[config.mk]
export PLATFORM = asap7
export DESIGN_NAME = leading_one_decode
export DESIGN_NICKNAME = d
export VERILOG_FILES = /design/src/rtl/leading_one_decode.sv
export SDC_FILE = /design/constraint.sdc
export NUM_CORES = 1
export LEC_CHECK = 0
export CAP_MARGIN = 20
export CORE_AREA = 1 1 13.7 17
export CORNER = WC
export DETAILED_ROUTE_END_ITERATION = 6
export DIE_AREA = 0 0 14.7 18
export DONT_BUFFER_PORTS = 1
export PLACE_DENSITY = 0.47
export SLEW_MARGIN = 20
export SYNTH_ARGS = -nofsm -noshare
export SYNTH_HDL_FRONTEND = slang
export SYNTH_SLANG_ARGS = --single-unit
[constraint.sdc]
# times in ps, capacitances in fF
create_clock -name clk -period 635 [get_ports clk]
set_input_delay 31.75 -clock clk [delete_from_list [all_inputs] [get_ports clk]]
set_output_delay 31.75 -clock clk [all_outputs]
set_load 3 [all_outputs]
[src/rtl/leading_one_decode.sv]
// leading_one_decode
//   Rebuilds a bit vector from a leading-one position word {found, index}.
//   Produces a one-hot vector with only bit[index] set and a thermometer mask
//   with bits [index:0] set. Two registered stages with a valid/ready handshake
//   and full backpressure; a word accepted on one edge is presented on out_*
//   after the following edge when nothing stalls.
//
// Parameters
//   xWL       vector width in bits (>= 2)
//   ctrWidth  index width, enough bits to hold xWL-1
//
// Ports
//   clk         rising-edge clock
//   rst         asynchronous reset, active-high
//   ce          clock enable; 0 freezes every register and blocks input
//   in_valid    input word valid
//   in_ready    block accepts input this cycle
//   in_pos      {found, index}; MSB = found
//   out_valid   output word valid
//   out_ready   downstream accepts output
//   out_onehot  bit[index] set, all others clear
//   out_mask    bits [index:0] set, bits above index clear
//   out_found   copy of the input found bit
//   out_err     found=1 with index beyond xWL-1
module leading_one_decode #(
    parameter int xWL      = 32,
    // $clog2(v+1) is the number of bits needed to hold v; here v = xWL-1.
    parameter int ctrWidth = $clog2(xWL)
) (
    input  logic                clk,
    input  logic                rst,
    input  logic                ce,
    input  logic                in_valid,
    output logic                in_ready,
    input  logic [ctrWidth:0]   in_pos,
    output logic                out_valid,
    input  logic                out_ready,
    output logic [xWL-1:0]      out_onehot,
    output logic [xWL-1:0]      out_mask,
    output logic                out_found,
    output logic                out_err
);

    localparam logic [xWL:0] ONE_W = (xWL+1)'(1);
    localparam logic [xWL:0] TWO_W = (xWL+1)'(2);

    logic                s1_valid;
    logic                s1_found;
    logic [ctrWidth-1:0] s1_idx;
    logic                s1_err;
    logic                s2_valid;

    logic                s1_load;
    logic                s2_load;

    logic                in_found;
    logic [ctrWidth-1:0] in_idx;
    logic                in_range_err;

    logic [xWL:0]        onehot_wide;
    logic [xWL:0]        mask_wide;
    logic [xWL-1:0]      dec_onehot;
    logic [xWL-1:0]      dec_mask;
    logic                unused_wide_msbs;

    assign in_found = in_pos[ctrWidth];
    assign in_idx   = in_pos[ctrWidth-1:0];

    // An out-of-range index exists only when the index field can encode more
    // values than there are bits; otherwise the compare would be constant.
    generate
        if ((2 ** ctrWidth) > xWL) begin : g_range_chk
            localparam logic [ctrWidth-1:0] MAX_IDX = ctrWidth'(xWL - 1);
            assign in_range_err = in_found && (in_idx > MAX_IDX);
        end else begin : g_no_range_chk
            assign in_range_err = 1'b0;
        end
    endgenerate

    // Handshake: S2 drains or is empty -> S2 loads; S1 advances into it.
    assign s2_load  = ce && (!s2_valid || out_ready);
    assign s1_load  = ce && (!s1_valid || s2_load);
    assign in_ready = s1_load;

    // Shifts are done one bit wider so index = xWL-1 yields an all-ones mask.
    assign onehot_wide = ONE_W << s1_idx;
    assign mask_wide   = (TWO_W << s1_idx) - ONE_W;

    always_comb begin
        dec_onehot = '0;
        dec_mask   = '0;
        if (s1_found && !s1_err) begin
            dec_onehot = onehot_wide[xWL-1:0];
            dec_mask   = mask_wide[xWL-1:0];
        end
    end

    // Top bits of the wide results are always zero for in-range indices.
    assign unused_wide_msbs = onehot_wide[xWL] ^ mask_wide[xWL];

    always_ff @(posedge clk or posedge rst) begin
        if (rst) begin
            s1_valid <= 1'b0;
            s1_found <= 1'b0;
            s1_idx   <= '0;
            s1_err   <= 1'b0;
        end else if (s1_load) begin
            s1_valid <= in_valid;
            s1_found <= in_found;
            s1_idx   <= in_idx;
            s1_err   <= in_range_err;
        end
    end

    always_ff @(posedge clk or posedge rst) begin
        if (rst) begin
            s2_valid   <= 1'b0;
            out_onehot <= '0;
            out_mask   <= '0;
            out_found  <= 1'b0;
            out_err    <= 1'b0;
        end else if (s2_load) begin
            s2_valid   <= s1_valid;
            out_onehot <= dec_onehot;
            out_mask   <= dec_mask;
            out_found  <= s1_found;
            out_err    <= s1_err;
        end
    end

    assign out_valid = s2_valid;

endmodule
==> tab_implementation.tex <==
\begin{tabular}{lr}
\hline
Metric & Value \\
\hline
\multicolumn{2}{l}{\textbf{Worst hold path}} \\
HP Class & primary input to flip-flop \\
\multicolumn{2}{l}{\textbf{Timing}} \\
Total Negative Setup Slacks & 0 ps \\
Max Clk Rate & 2190 MHz \\
Final period demand of the worst path & 456 ps \\
Final number of max-transition violations & 0 \\
RSZ-0062 raised after global routing & no \\
Setup slack of the critical path after layout & 179 ps \\
Final Hold Fails & 0 \\
Final count of negative-setup-slack endpoints & 0 \\
Final period utilization & 71.9\% \\
Relative max-transition margin & 36.5\% \\
Worst clock skew & 5.99 ps \\
Slew at the pin closest to its max-slew limit & 203 ps \\
\multicolumn{2}{l}{\textbf{Floorplan}} \\
Initial core utilization & 24.7\% \\
Std-Cell Rows & 58 \\
Chip width & 14.7 µm \\
Die area & 265 µm² \\
Ports & 79 \\
Core area & 198 µm² \\
Chip Height & 18 µm \\
\multicolumn{2}{l}{\textbf{Placement}} \\
Pre-CTS setup slack & 177 ps \\
Detailed placement HPWL & 811 µm \\
GPL Wtd Cong & 0.524 \\
Number of buffers inserted by port buffering & 0 \\
\multicolumn{2}{l}{\textbf{Finish}} \\
Area growth from synthesis to layout & 12.0\% \\
Final cell utilization of the core & 27.7\% \\
\# diodes & 0 \\
Fraction of final layout cells sized beyond drive strength 1 & 18.8\% \\
Post-layout net count & 399 \\
\multicolumn{2}{l}{\textbf{Route}} \\
Total Routed Length & 1.16 mm \\
M2 wire length & 409 µm \\
Uppermost layer routed & M5 \\
Routed wire length on M3 & 589 µm \\
Vias after detailed routing & 3191 \\
Routed WL per cell & 2.29 µm \\
Average vias per placed instance & 6.27 \\
M4 Routed Length & 128 µm \\
Number of design rule violations left after detail routing & 0 \\
Router iterations before antenna repair & 4 \\
Detailed Route Iter0 Violations & 107 \\
ANT nets after route & 0 \\
\multicolumn{2}{l}{\textbf{Run}} \\
Max-cap violation count & 0 \\
\multicolumn{2}{l}{\textbf{Critical path}} \\
Crit Path Category & flip-flop to flip-flop \\
Crit end category & flip-flop \\
Largest driver fanout on the critical path & 17 \\
Required time at the endpoint of the critical path & 697 ps \\
Arrival @ worst endpoint & 518 ps \\
Type of element launching the critical path & flip-flop \\
\multicolumn{2}{l}{\textbf{Logic synthesis}} \\
Most instantiated flip-flop cell in the synthesis netlist & DFFASRHQNx1\_ASAP7\_75t\_R \\
Top cells by area, synth & DFFASRHQNx1\_ASAP7\_75t\_R, AO32x1\_ASAP7\_75t\_R, BUFx2\_ASAP7\_75t\_R \\
Top cells by instance count after synthesis & DFFASRHQNx1\_ASAP7\_75t\_R, INVx1\_ASAP7\_75t\_R, BUFx2\_ASAP7\_75t\_R \\
Number of synthesized register bits & 71 \\
Cell type with the highest aggregate area in the netlist & DFFASRHQNx1\_ASAP7\_75t\_R \\
Cells after Synth & 335 \\
Count of different cell masters after synthesis & 27 \\
Combined area of all synthesized cells & 48.9 µm² \\
Ys async rst share & 100\% \\
Syn Area/Cell & 0.146 µm² \\
Yosys top cell area share & 55.0\% \\
Seq/Total Area, Yosys & 55.0\% \\
Synth warn & 1 \\
\multicolumn{2}{l}{\textbf{Power}} \\
Pint & 130 µW \\
Power after layout & 226 µW \\
Power per standard cell area & 4120 nW/µm² \\
Part of the power in registers & 41.5\% \\
Max IR drop VDD & 844 µV \\
Net Sw Frac & 42.3\% \\
Leak pwr & 0.432 µW \\
Relative contribution of the clock network to total power & 29.7\% \\
Combinational fraction of design power & 28.8\% \\
Switching component of the power & 95.5 µW \\
\multicolumn{2}{l}{\textbf{GRT}} \\
Overall global routing resource usage & 5.39\% \\
Vias in the first global route & 2863 \\
Pin count of the biggest net entering global routing & 51 \\
GR Overflow Total & 0 \\
Global-route wire length before repair & 1.70 mm \\
\multicolumn{2}{l}{\textbf{Clock tree}} \\
CTS root buf & BUFx4\_ASAP7\_75t\_R \\
Clock latency on the worst-skew pair & 94 ps \\
Sink Count & 71 \\
Clock-pin slew on the worst setup and hold paths & 36 ps \\
TritonCTS clock tree & done \\
Buffers from clock root to sink, at most & 2 \\
Number of CTS-inserted buffers & 9 \\
CTS H-tree depth & 3 \\
\multicolumn{2}{l}{\textbf{Status}} \\
Result of the run & complete, no violations \\
\hline
\end{tabular}
-- stage by stage --
stage	cell area [µm²]	hold slack, ps	instances
after global routing	54.8	0.619	509
after global placement	50.8	42.8	464
after CTS	54.8	0.103	509
after floorplan	52.0	41.6	405
after detailed placement	50.8	43.0	464
final	54.8	4.51	509
-- cells in the final DEF (no fill, tap or decap) --
| cell type | count |
|---|---|
| AND2x2_ASAP7_75t_R | 9 |
| AND2x4_ASAP7_75t_R | 1 |
| AND3x1_ASAP7_75t_R | 6 |
| AND3x4_ASAP7_75t_R | 1 |
| AO21x1_ASAP7_75t_R | 21 |
| AO21x2_ASAP7_75t_R | 4 |
| AO22x1_ASAP7_75t_R | 3 |
| AO32x1_ASAP7_75t_R | 40 |
| AOI21x1_ASAP7_75t_R | 2 |
| BUFx2_ASAP7_75t_R | 33 |
| BUFx4_ASAP7_75t_R | 9 |
| BUFx5_ASAP7_75t_R | 1 |
| BUFx8_ASAP7_75t_R | 1 |
| CKINVDCx5p33_ASAP7_75t_R | 1 |
| DFFASRHQNx1_ASAP7_75t_R | 71 |
| INVx1_ASAP7_75t_R | 70 |
| INVx3_ASAP7_75t_R | 2 |
| INVx4_ASAP7_75t_R | 3 |
| INVx6_ASAP7_75t_R | 2 |
| NAND2x1_ASAP7_75t_R | 5 |
| NAND2x2_ASAP7_75t_R | 1 |
| NOR2x1_ASAP7_75t_R | 9 |
| OA211x2_ASAP7_75t_R | 1 |
| OA21x2_ASAP7_75t_R | 4 |
| OAI21x1_ASAP7_75t_R | 8 |
| OAI22x1_ASAP7_75t_R | 9 |
| OR2x2_ASAP7_75t_R | 1 |
| OR3x1_ASAP7_75t_R | 2 |
| OR5x1_ASAP7_75t_R | 1 |
| TIEHIx1_ASAP7_75t_R | 71 |
| TIELOx1_ASAP7_75t_R | 1 |
-- kinds of logic (layout without fill, tap and decap cells) --
family,after synthesis,after routing,synth area share [%]
other,2,72,0.179
and+or+nand+nor,36,36,6.97
AOI/OAI and AO/OA,92,92,21.1
buffers and inverters,134,122,16.8
DFF,71,71,55.0
-- worst max-delay path: stages (launching register included) --
cell	delay, ps
DFFASRHQNx1_ASAP7_75t_R	113
OA21x2_ASAP7_75t_R	58
BUFx2_ASAP7_75t_R	92
NAND2x2_ASAP7_75t_R	59
OR5x1_ASAP7_75t_R	82
OAI21x1_ASAP7_75t_R	15
-- state kept, by name, summed over array words and instances, names as in the netlist --
register	count
out_mask	32
out_onehot	31
s1_idx	5
out_valid	1
s1_found	1
s1_valid	1
-- worst paths after layout --
kind | start | to | slack (ps) | cells after the start
max | out_valid$_DFFE_PP0P_ | out_mask[29]$_DFFE_PP0P_ | 179 | 5
min | out_ready | out_valid$_DFFE_PP0P_ | 5 | 4
max reg2reg | out_valid$_DFFE_PP0P_ | out_mask[29]$_DFFE_PP0P_ | 179 | 5
min reg2reg | out_mask[10]$_DFFE_PP0P_ | out_mask[10]$_DFFE_PP0P_ | 82 | 1
max in group asynchronous | rst | s1_idx[2]$_DFFE_PP0P_ | 566 | 4
min in group asynchronous | rst | out_mask[29]$_DFFE_PP0P_ | 13 | 4
-- metal layers --
| metal | track usage [%] | vias to the layer above |
|---|---|---|
| M1 | - | 1103 |
| M2 | 10.8 | 1854 |
| M3 | 11.1 | 181 |
| M4 | 3.05 | 53 |
| M5 | 1.50 | 0 |
| M6 | 0 | 0 |
| M7 | 0 | - |
-- layout make-up --
type                    count  area, µm²
inverters                  71       3.13
repair buffers             35       2.70
well taps                 116       3.38
tie cells                  72       3.15
multi-input cells         128       13.7
clock inverters             7      0.889
flip-flops and latches     71       26.9
fillers                   877        143
clock buffers               9      0.919
-- power groups by stage --
stage / clock (µW) / sequential [µW] / combinational, µW
finish: 67.1 / 93.8 / 65.2
detailed placement: 0 / 96.0 / 61.8
global route: 71.8 / 94.5 / 69.6
CTS: 68.4 / 93.8 / 66.2
floorplan: 0 / 92.1 / 62.4
global placement: 0 / 96.0 / 61.6
-- repair_timing --
item,in CTS,in global routing
hold buffers,29,0
setup buffers,0,0
hold endpoints to repair,75,0
(Power assumes the default switching activity.)
